--- config.mk ---
export PLATFORM = asap7
export DESIGN_NAME = mat_vec_loader
export DESIGN_NICKNAME = d
export VERILOG_FILES = /design/src/rtl/mat_vec_loader_pkg.sv /design/src/rtl/mat_vec_loader_byte_packer.sv /design/src/rtl/mat_vec_loader.sv
export SDC_FILE = /design/constraint.sdc
export NUM_CORES = 1
export LEC_CHECK = 0
export BUFFER_PORTS_ARGS = -buffer_cell BUFx3_ASAP7_75t_R
export CAP_MARGIN = 10
export CORE_MARGIN = 2
export CORE_UTILIZATION = 40
export CORNER = TC
export CTS_BUF_LIST = BUFx4_ASAP7_75t_R BUFx8_ASAP7_75t_R
export DETAILED_ROUTE_END_ITERATION = 6
export GPL_TIMING_DRIVEN = 1
export HOLD_SLACK_MARGIN = 5.0
export MAX_ROUTING_LAYER = M5
export PLACE_DENSITY = 0.6
export SETUP_SLACK_MARGIN = 20.0
export SLEW_MARGIN = 40
export SYNTH_ARGS = -nofsm -noshare
export SYNTH_HDL_FRONTEND = slang
export SYNTH_SLANG_ARGS = --single-unit
--- constraint.sdc ---
# times in ps, capacitances in fF
create_clock -name i_clk -period 490 [get_ports i_clk]
set_clock_uncertainty 10 [all_clocks]
set_input_delay 98 -clock i_clk [delete_from_list [all_inputs] [get_ports i_clk]]
set_output_delay 98 -clock i_clk [all_outputs]
set_load 10 [all_outputs]
--- src/rtl/mat_vec_loader_pkg.sv ---
// rtl/mat_vec_loader_pkg.sv - shared states, default geometry and lane convention for the GF(256) loader
package mat_vec_loader_pkg;

  localparam int DEF_MAT_ROW_SIZE_BYTES = 8;
  localparam int DEF_MAT_COL_SIZE_BYTES = 8;
  localparam int DEF_VEC_SIZE_BYTES     = 8;
  localparam int DEF_N_GF               = 2;
  localparam int DEF_PROC_SIZE          = DEF_N_GF * 8;
  localparam int DEF_MAT_WORDS          = DEF_MAT_ROW_SIZE_BYTES * DEF_MAT_COL_SIZE_BYTES / DEF_N_GF;
  localparam int DEF_VEC_WORDS          = DEF_VEC_SIZE_BYTES / DEF_N_GF;

  typedef enum logic [2:0] {
    S_IDLE,
    S_LOAD_MAT,
    S_LOAD_VEC,
    S_FLUSH,
    S_START,
    S_WAIT_MUL,
    S_DONE
  } state_t;

  // Lane 0 sits in the most significant byte; the multiplier slices words the same way.
  function automatic int lane_lsb(input int lane, input int proc_size);
    return proc_size - 8 * lane - 8;
  endfunction

  function automatic int addr_width(input int depth);
    return (depth > 1) ? $clog2(depth) : 1;
  endfunction

endpackage

--- src/rtl/mat_vec_loader_byte_packer.sv ---
// rtl/mat_vec_loader_byte_packer.sv - packs N_GF accepted bytes into one PROC_SIZE-bit word
module mat_vec_loader_byte_packer
  import mat_vec_loader_pkg::*;
#(
  parameter int N_GF      = DEF_N_GF,
  parameter int PROC_SIZE = N_GF * 8
) (
  input  logic                 i_clk,
  input  logic                 i_rst,
  input  logic                 i_clear,
  input  logic                 i_accept,
  input  logic [7:0]           i_data,
  output logic [PROC_SIZE-1:0] o_word,
  output logic                 o_word_valid
);

  localparam int CNT_W = (N_GF > 1) ? $clog2(N_GF) : 1;

  logic [CNT_W-1:0]     byte_cnt;
  logic [PROC_SIZE-1:0] pack_q;
  logic                 last_byte;

  assign last_byte    = (byte_cnt == CNT_W'(N_GF - 1));
  assign o_word_valid = i_accept && last_byte;

  // The completed word includes the byte being accepted, so the write can issue next cycle.
  always_comb begin
    o_word = pack_q;
    for (int j = 0; j < N_GF; j++) begin
      if (byte_cnt == CNT_W'(j)) begin
        o_word[lane_lsb(j, PROC_SIZE) +: 8] = i_data;
      end
    end
  end

  always_ff @(posedge i_clk or posedge i_rst) begin
    if (i_rst) begin
      byte_cnt <= '0;
      pack_q   <= '0;
    end else if (i_clear) begin
      byte_cnt <= '0;
      pack_q   <= '0;
    end else if (i_accept) begin
      pack_q   <= o_word;
      byte_cnt <= last_byte ? '0 : byte_cnt + CNT_W'(1);
    end
  end

endmodule

--- src/rtl/mat_vec_loader.sv ---
// rtl/mat_vec_loader.sv - byte-stream front end filling matrix/vector memories and starting the GF(256) multiplier
module mat_vec_loader
  import mat_vec_loader_pkg::*;
#(
  parameter int MAT_ROW_SIZE_BYTES = DEF_MAT_ROW_SIZE_BYTES,
  parameter int MAT_COL_SIZE_BYTES = DEF_MAT_COL_SIZE_BYTES,
  parameter int VEC_SIZE_BYTES     = DEF_VEC_SIZE_BYTES,
  parameter int N_GF               = DEF_N_GF,
  parameter int PROC_SIZE          = N_GF * 8,
  parameter int MAT_WORDS          = MAT_ROW_SIZE_BYTES * MAT_COL_SIZE_BYTES / N_GF,
  parameter int VEC_WORDS          = VEC_SIZE_BYTES / N_GF,
  parameter int MAT_AW             = addr_width(MAT_WORDS),
  parameter int VEC_AW             = addr_width(VEC_WORDS)
) (
  input  logic                 i_clk,
  input  logic                 i_rst,
  input  logic                 i_load,
  input  logic [7:0]           i_data,
  input  logic                 i_valid,
  output logic                 o_ready,
  output logic [MAT_AW-1:0]    o_mat_addr,
  output logic [PROC_SIZE-1:0] o_mat_data,
  output logic                 o_mat_wen,
  output logic [VEC_AW-1:0]    o_vec_addr,
  output logic [PROC_SIZE-1:0] o_vec_data,
  output logic                 o_vec_wen,
  output logic                 o_mul_start,
  input  logic                 i_mul_done,
  output logic                 o_busy,
  output logic                 o_done
);

  localparam int CNT_W = (MAT_AW > VEC_AW) ? MAT_AW : VEC_AW;

  state_t               state_q, state_d;
  logic [CNT_W-1:0]     word_cnt;
  logic                 accept;
  logic [PROC_SIZE-1:0] pk_word;
  logic                 pk_word_valid;
  logic                 mat_last, vec_last;

  assign accept   = i_valid && o_ready;
  assign mat_last = pk_word_valid && (state_q == S_LOAD_MAT) && (word_cnt == CNT_W'(MAT_WORDS - 1));
  assign vec_last = pk_word_valid && (state_q == S_LOAD_VEC) && (word_cnt == CNT_W'(VEC_WORDS - 1));

  mat_vec_loader_byte_packer #(
    .N_GF      (N_GF),
    .PROC_SIZE (PROC_SIZE)
  ) u_packer (
    .i_clk        (i_clk),
    .i_rst        (i_rst),
    .i_clear      (state_q == S_IDLE),
    .i_accept     (accept),
    .i_data       (i_data),
    .o_word       (pk_word),
    .o_word_valid (pk_word_valid)
  );

  always_ff @(posedge i_clk or posedge i_rst) begin
    if (i_rst) begin
      state_q <= S_IDLE;
    end else begin
      state_q <= state_d;
    end
  end

  always_comb begin
    state_d     = state_q;
    o_ready     = 1'b0;
    o_mul_start = 1'b0;
    o_done      = 1'b0;
    o_busy      = 1'b1;
    case (state_q)
      S_IDLE: begin
        o_busy = 1'b0;
        if (i_load) state_d = S_LOAD_MAT;
      end
      S_LOAD_MAT: begin
        o_ready = 1'b1;
        if (mat_last) state_d = S_LOAD_VEC;
      end
      S_LOAD_VEC: begin
        o_ready = 1'b1;
        if (vec_last) state_d = S_FLUSH;
      end
      S_FLUSH: state_d = S_START;
      S_START: begin
        o_mul_start = 1'b1;
        state_d     = S_WAIT_MUL;
      end
      S_WAIT_MUL: begin
        if (i_mul_done) state_d = S_DONE;
      end
      S_DONE: begin
        o_done  = 1'b1;
        state_d = S_IDLE;
      end
      default: state_d = S_IDLE;
    endcase
  end

  // Write strobes pulse for one cycle; address/data hold their last value in between.
  always_ff @(posedge i_clk or posedge i_rst) begin
    if (i_rst) begin
      word_cnt   <= '0;
      o_mat_wen  <= 1'b0;
      o_mat_addr <= '0;
      o_mat_data <= '0;
      o_vec_wen  <= 1'b0;
      o_vec_addr <= '0;
      o_vec_data <= '0;
    end else begin
      o_mat_wen <= 1'b0;
      o_vec_wen <= 1'b0;
      case (state_q)
        S_IDLE: word_cnt <= '0;
        S_LOAD_MAT: begin
          if (pk_word_valid) begin
            o_mat_wen  <= 1'b1;
            o_mat_addr <= word_cnt[MAT_AW-1:0];
            o_mat_data <= pk_word;
            word_cnt   <= mat_last ? '0 : word_cnt + CNT_W'(1);
          end
        end
        S_LOAD_VEC: begin
          if (pk_word_valid) begin
            o_vec_wen  <= 1'b1;
            o_vec_addr <= word_cnt[VEC_AW-1:0];
            o_vec_data <= pk_word;
            word_cnt   <= vec_last ? '0 : word_cnt + CNT_W'(1);
          end
        end
        default: ;
      endcase
    end
  end

endmodule
## Word-level counts from Yosys, hierarchy flattened

Index checks and enable logic that the tools add are counted.

- Reductions and logical operators: 14
- $add $sub $neg: 2
- Equality and inequality tests: 14
- Mux-type cells: 24

Operators by type and width:

| cell | number |
|---|---|
| $mux 16 | 2 |
| $mux 5 | 4 |
| $pmux 3 s6 | 1 |
| $mux 8 | 2 |
| $pmux 5 s3 | 1 |
| $mux 3 | 4 |
| $ne 2x2->1 const B | 6 |
| $mux 1 | 10 |
| $eq 3x3->1 const B | 3 |
| $eq 3x2->1 const B | 2 |
| $logic_and 1x1->1 | 6 |
| $add 5x1->5 const B | 1 |
| $eq 5x2->1 const B | 1 |
| $eq 5x5->1 const B | 1 |
| $reduce_and 2->1 | 2 |
| $reduce_and 4->1 | 1 |
| $eq 3x1->1 const B | 1 |
| $logic_not 3->1 | 1 |
| $reduce_and 3->1 | 1 |
| $reduce_bool 3->1 | 1 |
| $reduce_bool 2->1 | 1 |
| $reduce_or 2->1 | 1 |
| $add 1x1->1 const B | 1 |

- Logic and storage cells: 64
- Output and inout port bits: 45
- Input port bits: 13
- Register bits: 66

## Longest topological paths before layout

Gate-level depths: netlist of run 1.

- Depth after elaboration: 10
- Gate-level depth with buffers: 8
- Gate-level depth less buffers: 6

## Hierarchy

A second synthesis of run 1 with hierarchy kept.

- Cell total of the unflattened synthesis: 355
- Area total of the unflattened synthesis: 51.497 um^2

By module, submodules not included:

| module | instances | cells each | sequential area each (um^2) | area each (um^2) |
|---|---|---|---|---|
| mat_vec_loader | 1 | 240 | 18.575 | 34.963 |
| mat_vec_loader_byte_packer | 1 | 115 | 6.444 | 16.534 |

## Worst setup path before layout of run 1

No wires, ideal clock.

- Kind: reg-to-output
- From: register state_q[1]
- To: output o_ready
- Stages on the path, launching flop included: 4
- Buffers on the path: 1
- Required time: 382.0 ps
- Data arrival time: 168.8 ps
- Path slack: 213.2 ps
- Path through: DFFASRHQNx1 -> BUFx6f -> XOR2x2 -> AND2x2

- Longest elaborated chain between the ends: 3
- Elaborated cells on any way between the ends: 4
- Those cells by class: eq/ne: 2; mux: 1; reduce/logical: 1

RTL lines:

| element | line | RTL |
|---|---|---|
| start, declared | mat_vec_loader.sv:35 | `state_t state_q, state_d;` |
| start signal, assigned | mat_vec_loader.sv:63 | `state_q <= state_d;` |
| $eq 3x1->1 / $eq 3x2->1 (equally long branches) | mat_vec_loader.sv:73 | `case (state_q)` |
| $reduce_or 2->1 (no line) (*) | - |  |
| $mux 1 (*) | mat_vec_loader.sv:73 |  |
| end, declared | mat_vec_loader.sv:20 | `output logic o_ready,` |

Every way passes the cells marked *; elsewhere a longest branch is shown, timed or not.

## Worst setup path after layout of run 1

Ends and elaborated chain as after synthesis.

==> results.sh, run 1 <==
export IMPL_status="finished clean"
export IMPL_grt_pass1_vias=2586
export IMPL_core_area_um2=97.63
export IMPL_fill_cells=569
export IMPL_synth_seq_cells=58
export IMPL_r2r_slack_ps=161
export IMPL_yosys_area_top_type_share_pct=53.86
export IMPL_fp_row_count=36
export IMPL_place_ws_ps=165.9
export IMPL_cts_made_buffers=9
export IMPL_grt_overflow_total=0
export IMPL_route_detailed_drc=0
export IMPL_via_per_inst=6.183
export IMPL_synth_async_reset_ratio_pct=100.0
export IMPL_cp_arrival_ps=271
export IMPL_ant_nets=0
export IMPL_yosysSeqAreaShare_pct=53.86
export IMPL_cp_buffers_inverters=1
export IMPL_syn_avg_cell_area_um2=0.1485
export IMPL_seq_area_um2=21.99
export IMPL_routedWlPerCell_um=1.873
export IMPL_drive_gt1_share_pct=35.75
export IMPL_drt_iter0_markers=103
export IMPL_grt_max_degree=59
export IMPL_grt_first_pass_wirelength_um=1332
export IMPL_area_growth_pct=23.25
export IMPL_grtUsagem4_pct=2.624
export IMPL_critPathMaxFanout=9
export IMPL_yosys_most_used_dff="DFFASRHQNx1"
export IMPL_nNetsFinal=394
export IMPL_powerDensity_nw_per_um2=16440
export IMPL_worstSkewPairLatency_ps=61
export IMPL_ctsResizeCount=0
export IMPL_hold_viol_final=0
export IMPL_finalCriticalPeriod_ps=379.2
export IMPL_fmax_mhz=2637
export IMPL_vias=2832
export IMPL_synth_area_leaders="DFFASRHQNx1 54%, OA21x2 11%, OR4x1 7.8%"
export IMPL_leakage_nw=34.73
export IMPL_slew_viol_final=0
export IMPL_multi_input_area_um2=14.29
export IMPL_dp_hpwl_um=618.8
export IMPL_cts_num_sinks=58
export IMPL_htree_levels=3
export IMPL_finalCritPeriodShare_pct=77.38
export IMPL_slowest_stage="DFFASRHQNx1"
export IMPL_synth_cell_type_count=32
export IMPL_end_kind="primary output"
export IMPL_slowest_delay_ps=91
export IMPL_cp_required_ps=382
export IMPL_grt_util_m3_pct=8.844
export IMPL_numPortBuffers=57
export IMPL_yosys_warnings=1
export IMPL_crit_type="reg2out"
export IMPL_vdd_drop_max_mv=4.763
export IMPL_gp_congestion=0.6236
export IMPL_finalSetupViolCount=0
export IMPL_crit_family="flip-flops"
export IMPL_fin_ws_ps=110.8
export IMPL_io_pins=58
export IMPL_relSlewSlack_pct=42.68
export IMPL_synth_area_um2=40.82
export IMPL_drt_total_wl_um=858
export IMPL_cts_setup_buffers=0
export IMPL_clk_pin_slew_worst_paths_ps=21
export IMPL_initial_utilization_pct=41.82
export IMPL_first_pass_iters=2
export IMPL_m2_usage_pct=12.34
export IMPL_die_area_um2=198.9
export IMPL_start_kind="register"
export IMPL_track_usage_pct=6.942
export IMPL_cts_tree="built"
export IMPL_die_x_um=14.10
export IMPL_crit_chain="XOR2x2 > AND2x2 > BUFx3"
export IMPL_hp_class="in2reg"
export IMPL_setup_tns_ps=0
export IMPL_clockBufferDepth=2
export IMPL_hold_buffers=0
export IMPL_rsz0062_at_grt="false"
export IMPL_tightest_slew_ps=183.4
export IMPL_diodes=0
export IMPL_yosys_top_cells_count="58 x DFFASRHQNx1, 54 x INVx1, 42 x OA21x2, 31 x OR4x1"
export IMPL_root_buffer="BUFx4"
export IMPL_synth_largest_area_cell="DFFASRHQNx1"
export IMPL_grt_busiest_layer="M2"
export IMPL_maxCapViolCount=0
export IMPL_die_h_um=14.10
export IMPL_synthMostInstantiatedCell="DFFASRHQNx1"
export IMPL_netlist_instances=275
==> through the flow <==
stage	std cells	area (µm²)	utilization, %	hold slack [ps]	total power [mW]
finish	458	50.32	51.54	50.72	0.8272
global route	458	50.32	51.54	47.37	0.8562
CTS	458	50.32	51.54	48.88	0.8340
detailed placement	442	48.58	49.76	60.81	0.7264
global placement	442	48.57	49.75	60.34	0.7234
floorplan	332	43.32	-	56.65	0.6418
==> cell usage in the layout (no fill, tap or decap), types with 8 or more instances in the layout <==
master and instances:
INVx1 53, AO32x1 8, NAND2x1 11, AO21x1 8
OA21x2 42, BUFx4 9, OR4x1 31, DFFASRHQNx1 58
BUFx3 58, TIEHIx1 58
==> registers in the layout (all words and copies together), names as in the netlist <==
| register | flops |
|---|---|
| o_vec_addr | 2 |
| o_mat_data | 16 |
| o_mat_wen | 1 |
| o_vec_wen | 1 |
| o_vec_data | 16 |
| u_packer.pack_q | 8 |
| word_cnt | 5 |
| u_packer.byte_cnt | 1 |
| o_mat_addr | 5 |
| state_q | 3 |
==> worst register-to-register path: cells and delay by family, from the launching register on <==
kind / cells / stage delay, ps
compound gates: 2 / 72
flops: 1 / 91
xor+xnor: 1 / 58
simple gates: 2 / 79
==> layer usage <==
layer | wire (µm) | vias up
M7 | 0 | -
M4 | 88 | 41
M2 | 352 | 1572
M5 | 50 | 0
M6 | 0 | 0
M1 | - | 1072
M3 | 367 | 147
==> power breakdown <==
| group | switching, mW | internal [mW] |
|---|---|---|
| Combinational | 0.331 | 0.161 |
| Sequential | 0.0258 | 0.201 |
| Clock | 0.0527 | 0.0562 |
| Total | 0.409 | 0.418 |
==> path summary, 6_finish.rpt <==
check	startpoint	to	cells past startpoint
worst max-delay path	state_q[1]	o_ready	3
worst max register to register	state_q[1]	word_cnt[4]	5
worst min-delay path	i_data[4]	u_packer.pack_q[12]	2
worst min register to register	u_packer.pack_q[14]	u_packer.pack_q[14]	2
min in group asynchronous	i_rst	o_vec_addr[0]	2
max in group asynchronous	i_rst	o_vec_data[2]	2
==> layout make-up <==
cell class | count | area share [%]
repair buffers | 58 | 10.08
well taps | 72 | 4.173
clock buffers | 12 | 2.869
clock inverters | 4 | 0.5795
multi-input cells | 139 | 28.40
inverters | 57 | 5.158
tie cells | 58 | 5.042
flip-flops and latches | 58 | 43.70
==> logic make-up (layout without fill, tap and decap cells) <==
kind of cell	Yosys count	in the layout	share of synthesized area [%]
AOI/OAI and AO/OA	66	66	16.79
xor gates and xnor gates	1	1	0.3929
buffers and inverters	77	131	11.04
DFF	58	58	53.86
other	1	58	0.1071
and+or+nand+nor	72	72	17.82
No activity file was read; power rests on OpenSTA's default activity.
==> inputs of run 2 (changes only) <==
- ABC_AREA: unset -> 1
- PLACE_DENSITY: 0.6 -> 0.59
- clock period: 490 -> 350 ps (I/O delays scaled with it)
==> run 2 against run 1 <==
Net effect: global-route usage hardly changed; count of clock-buffer cells in the layout is 2 lower; first-iteration DRC count is 14% higher; synthesized area is 18% higher; clock power increased by 29%; total power grew 76%; largest cell class unchanged; largest power group unchanged; highest routed layer unchanged.
==> results.sh, run 2 <==
export IMPL_yosys_most_used_dff="DFFASRHQNx1"
export IMPL_crit_type="reg2out"
export IMPL_status="finished clean"
export IMPL_nNetsFinal=498
export IMPL_final_common_cell="INVx1"
export IMPL_seq_area_um2=25.02
export IMPL_slowest_stage="DFFASRHQNx1"
export IMPL_cp_required_ps=270
export IMPL_drt_iter0_markers=117
export IMPL_r2r_start="state_q[2]"
export IMPL_worstSkewPairLatency_ps=62
export IMPL_grt_util_m3_pct=10.36
export IMPL_gp_congestion=0.5681
export IMPL_finalSetupViolCount=0
export IMPL_multi_input_area_um2=17.66
export IMPL_cts_num_sinks=66
export IMPL_synth_async_reset_ratio_pct=100.0
export IMPL_track_usage_pct=6.927
export IMPL_path_depth=5
export IMPL_fin_ws_ps=19.56
export IMPL_finalCritPeriodShare_pct=94.41
export IMPL_io_pins=58
export IMPL_start_kind="register"
export IMPL_setup_tns_ps=0
export IMPL_yosys_area_top_type_share_pct=51.89
export IMPL_synth_seq_cells=66
export IMPL_syn_avg_cell_area_um2=0.1394
export IMPL_fp_row_count=40
export IMPL_post_route_util_pct=51.36
export IMPL_dp_hpwl_um=713
export IMPL_cts_tree="built"
export IMPL_final_cell_mix="79 x INVx1, 74 x BUFx3, 66 x NOR2x1, 66 x DFFASRHQNx1, 66 x TIEHIx1"
export IMPL_clk_pin_slew_worst_paths_ps=21
export IMPL_drt_total_wl_um=980
export IMPL_die_x_um=14.98
export IMPL_vias=3364
export IMPL_die_area_um2=224.4
export IMPL_yosysSeqAreaShare_pct=51.89
export IMPL_area_growth_pct=25.49
export IMPL_fmax_mhz=3026
export IMPL_synth_largest_area_cell="DFFASRHQNx1"
export IMPL_grt_first_pass_wirelength_um=1552
export IMPL_powerDensity_nw_per_um2=24070
export IMPL_routedWlPerCell_um=1.719
export IMPL_grt_max_degree=33
export IMPL_crit_chain="NAND2x2 > NOR2x2 > NOR2x1 > INVx2 > BUFx6f"
export IMPL_p_total_mw=1.457
export IMPL_first_pass_iters=3
export IMPL_numPortBuffers=57
export IMPL_clockBufferDepth=2
export IMPL_vdd_drop_max_mv=10.01
export IMPL_die_h_um=14.98
export IMPL_cp_arrival_ps=250
export IMPL_synthMostInstantiatedCell="INVx1"
export IMPL_grt_overflow_total=0
export IMPL_grtUsagem4_pct=2.164
export IMPL_ant_nets=0
export IMPL_slew_viol_final=0
export IMPL_slowest_delay_ps=77
export IMPL_rsz0062_at_grt="true"
export IMPL_route_detailed_drc=0
export IMPL_yosys_top_cells_count="81 x INVx1, 67 x NOR2x1, 66 x DFFASRHQNx1, 39 x AO21x1, 18 x AO21x2"
export IMPL_place_ws_ps=11.44
export IMPL_initial_utilization_pct=40.93
export IMPL_reg_top3="o_mat_data: 16 flops, o_vec_data: 16 flops, u_packer.pack_q: 16 flops"
export IMPL_end_kind="primary output"
export IMPL_crit_family="flip-flops"
export IMPL_drive_gt1_share_pct=26.73
export IMPL_hold_buffers=0
export IMPL_tightest_slew_ps=146.9
export IMPL_relSlewSlack_pct=54.10
export IMPL_dp_cells=540
export IMPL_via_per_inst=5.902
export IMPL_finalCriticalPeriod_ps=330.4
export IMPL_hold_viol_final=0
export IMPL_grt_busiest_layer="M2"
export IMPL_cts_made_buffers=9
export IMPL_core_area_um2=117.8
export IMPL_hp_class="in2async"
export IMPL_m2_usage_pct=11.80
export IMPL_r2r_end="o_mat_data[4]"
export IMPL_htree_levels=3
export IMPL_leakage_nw=39.44
export IMPL_root_buffer="BUFx4"
export IMPL_synth_cell_type_count=27
export IMPL_netlist_instances=346
export IMPL_diodes=0
export IMPL_grt_pass1_vias=3109
export IMPL_r2r_slack_ps=32
export IMPL_yosys_warnings=1
export IMPL_maxCapViolCount=0
export IMPL_fill_cells=634
export IMPL_stdcell_count=570
export IMPL_critPathMaxFanout=4
export IMPL_reg2reg_depth=10
export IMPL_synth_area_leaders="DFFASRHQNx1 52%, NOR2x1 12%, INVx1 7.3%"
export IMPL_synth_area_um2=48.22
export IMPL_cp_buffers_inverters=2
run 2: cell families after synthesis:
logic type,count (synthesis),synth area share (%)
AND/OR/NAND/NOR,85,16.36
AO/OA/AOI/OAI,93,19.87
other,1,0.09072
buffers and inverters,101,11.79
flip-flops,66,51.89
run 2: report_power, final:
part | switching, mW | leakage (nW) | internal (mW)
combinational | 0.565 | 26.5 | 0.322
clock | 0.0806 | 1.67 | 0.0607
sequential | 0.0747 | 11.3 | 0.354
total | 0.720 | 39.4 | 0.737
run 2: layout make-up:
type                            count  share of cell area [%]
Clock inverter                      6                  0.6265
Clock buffer                       10                   1.807
Timing Repair Buffer               80                   12.14
Inverter                           84                   6.265
Tie cell                           66                   4.771
Sequential cell                    66                   41.35
Tap cell                           80                   3.855
Multi-Input combinational cell    178                   29.18
run 2: stage by stage:
| stage | hold slack [ps] | instance area [µm²] |
|---|---|---|
| 2_1_floorplan | 48.93 | 51.06 |
| 3_3_place_gp | 52.46 | 57.30 |
| 3_5_place_dp | 52.01 | 57.30 |
| 4_1_cts | 26.62 | 59.65 |
| 5_1_grt | 26.34 | 60.51 |
| 6_report | 25.60 | 60.51 |
run 2: worst max path at each step:
stage                     from            end  slack, ps
finish              state_q[2]        o_ready         20
global route        state_q[0]        o_ready         10
CTS                 state_q[2]        o_ready         16
detailed placement  state_q[2]  o_mat_data[4]         11
global placement    state_q[2]  o_mat_data[4]         19
floorplan           state_q[2]  o_mat_addr[4]         38
run 2: per-layer routing:
metal / wire (µm) / part of all wire, %
M7: 0 / 0
M6: 0 / 0
M5: 30 / 3.1
M4: 89 / 9.1
M3: 480 / 49
M2: 379 / 39
run 2: timing repair:
item,in CTS,in global routing
hold endpoints to repair,0,0
endpoints found under the setup margin,24,25
gates resized for setup,6,9
setup buffers,7,7
pin swaps,1,4
run 2: worst reg2reg max path, stage delays in order (launching register included):
cell         delay [ps]
DFFASRHQNx1          77
NAND2x2              30
NOR2x2               22
BUFx3                25
INVx4                 9
AOI21x1              19
NAND2x2              23
NOR2x2               16
BUFx6f               29
NOR2x1               23
AO21x2               19
==> inputs of run 3 (changes only) <==
- MAX_ROUTING_LAYER: M5 -> unset
==> run 3 against run 2 <==
Net effect: utilization increased by 0.17 points; cell count decreased by 0.35%; critical path depth unchanged; combinational power about the same; clock power increased by 5%; sequential share of layout area decreased by 0.14 points; register-to-register slack got worse by 7 ps; worst hold slack got worse by 0.34 ps; count of clock-buffer cells in the layout increased by 3; wire length decreased by 0.82%; worst setup slack improved by 4.6 ps.
==> results.sh, run 3 (synthesis gave the netlist of run 2 again) <==
export IMPL_drive_gt1_share_pct=26.64
export IMPL_power_frac_seq_pct=29.1
export IMPL_finalSetupViolCount=0
export IMPL_cp_arrival_ps=246
export IMPL_grt_first_pass_wirelength_um=1564
export IMPL_rsz0062_at_grt="true"
export IMPL_hold_viol_final=0
export IMPL_hold_buffers=0
export IMPL_dp_hpwl_um=709.5
export IMPL_gp_congestion=0.5206
export IMPL_place_ws_ps=12.57
export IMPL_final_cell_mix="79 x INVx1, 71 x BUFx3, 66 x DFFASRHQNx1, 66 x TIEHIx1, 65 x NOR2x1"
export IMPL_die_area_um2=224.4
export IMPL_fin_ws_ps=24.12
export IMPL_routedWlPerCell_um=1.711
export IMPL_holdWs_ps=25.25
export IMPL_crit_type="reg2out"
export IMPL_hp_class="in2async"
export IMPL_start_kind="register"
export IMPL_final_cell_area_um2=60.71
export IMPL_powerDensity_nw_per_um2=24060
export IMPL_die_h_um=14.98
export IMPL_end_kind="primary output"
export IMPL_finalCritPeriodShare_pct=93.11
export IMPL_cp_required_ps=270
export IMPL_cts_tree="built"
export IMPL_grt_max_degree=33
export IMPL_cp_buffers_inverters=3
export IMPL_setup_tns_ps=0
export IMPL_vdd_drop_max_mv=9.919
export IMPL_area_growth_pct=25.91
export IMPL_reg_top3="o_mat_data: 16 flops, o_vec_data: 16 flops, u_packer.pack_q: 16 flops"
export IMPL_clockBufferDepth=2
export IMPL_via_per_inst=5.778
export IMPL_maxCapViolCount=0
export IMPL_core_area_um2=117.8
export IMPL_slew_viol_final=0
export IMPL_initial_utilization_pct=40.93
export IMPL_pwr_share_clk_pct=10.2
export IMPL_numPortBuffers=57
export IMPL_comb_power_share_pct=60.8
export IMPL_first_pass_iters=4
export IMPL_root_buffer="BUFx4"
export IMPL_clk_pin_slew_worst_paths_ps=21
export IMPL_placed_area_um2=57.30
export IMPL_track_usage_pct=5.346
export IMPL_grt_overflow_total=0
export IMPL_diodes=0
export IMPL_fp_row_count=40
export IMPL_final_common_cell="INVx1"
export IMPL_nNetsFinal=496
export IMPL_drt_iter0_markers=104
export IMPL_finalCriticalPeriod_ps=325.9
export IMPL_cts_made_buffers=9
export IMPL_dp_cells=540
export IMPL_grt_pass1_vias=3138
export IMPL_critPathMaxFanout=4
export IMPL_drt_total_wl_um=972
export IMPL_stdcell_count=568
export IMPL_ant_nets=0
export IMPL_relSlewSlack_pct=53.19
export IMPL_post_route_util_pct=51.53
export IMPL_slowest_stage="DFFASRHQNx1"
export IMPL_io_pins=58
export IMPL_switching_share_pct=48.93
export IMPL_tightest_slew_ps=149.8
export IMPL_htree_levels=3
export IMPL_p_switching_uw=714.6
export IMPL_die_x_um=14.98
export IMPL_worstSkewPairLatency_ps=61
export IMPL_vias=3282
export IMPL_fmax_mhz=3069
export IMPL_leakage_nw=40.07
export IMPL_crit_path_frequent_cell="BUFx3"
export IMPL_route_detailed_drc=0
export IMPL_status="finished clean"
export IMPL_cts_num_sinks=66
export IMPL_crit_family="buffers and inverters"
export IMPL_slowest_delay_ps=67
export IMPL_p_total_mw=1.461
export IMPL_p_int_uw=745.8
export IMPL_crit_chain="BUFx3 > NAND2x2 > NOR2x2 > INVx1 > BUFx3"
## run 3: cell types whose count changed in the layout (fill, tap and decap cells not counted), sizes merged
cell | previous run | this run
BUF | 90 | 91
INV | 90 | 87
## run 3: metal layers
layer	wire [µm]	vias up	track usage, %
M3	474	169	10.40
M1	-	1285	-
M2	388	1784	12.01
M7	0	-	0
M5	35	0	1.983
M6	0	0	0
M4	73	44	1.800
## run 3: final timing paths
| check | from | end | slack [ps] | cells after the start |
|---|---|---|---|---|
| setup / recovery | state_q[2] | o_busy | 24 | 5 |
| max in group asynchronous | i_rst | o_mat_data[13] | 213 | 3 |
| hold / removal | i_rst | o_vec_data[1] | 25 | 2 |
| min in group i_clk | i_valid | u_packer.pack_q[11] | 41 | 2 |
| setup reg to reg | state_q[2] | o_mat_data[7] | 26 | 11 |
| hold reg to reg | word_cnt[2] | word_cnt[2] | 53 | 1 |
## run 3: layout make-up
type	count	area (µm²)
Fill cell	673	57.10
Sequential cell	66	25.02
Multi-Input combinational cell	178	17.71
Timing Repair Buffer	78	7.407
Inverter	84	3.776
Tie cell	66	2.887
Tap cell	80	2.333
Clock buffer	13	1.400
Clock inverter	3	0.1750
## run 3: what timing repair did
item | CTS | global route
setup buffers | 9 | 3
endpoints found under the setup margin | 23 | 25
resized for setup | 5 | 11
pin swaps | 2 | 2
## run 3: power groups by stage
stage / registers (mW) / clock network (mW) / logic [mW]
2_1_floorplan: 0.426 / 0 / 0.691
3_3_place_gp: 0.437 / 0 / 0.840
3_5_place_dp: 0.438 / 0 / 0.842
4_1_cts: 0.426 / 0.152 / 0.881
5_1_grt: 0.431 / 0.160 / 0.926
6_report: 0.425 / 0.148 / 0.887
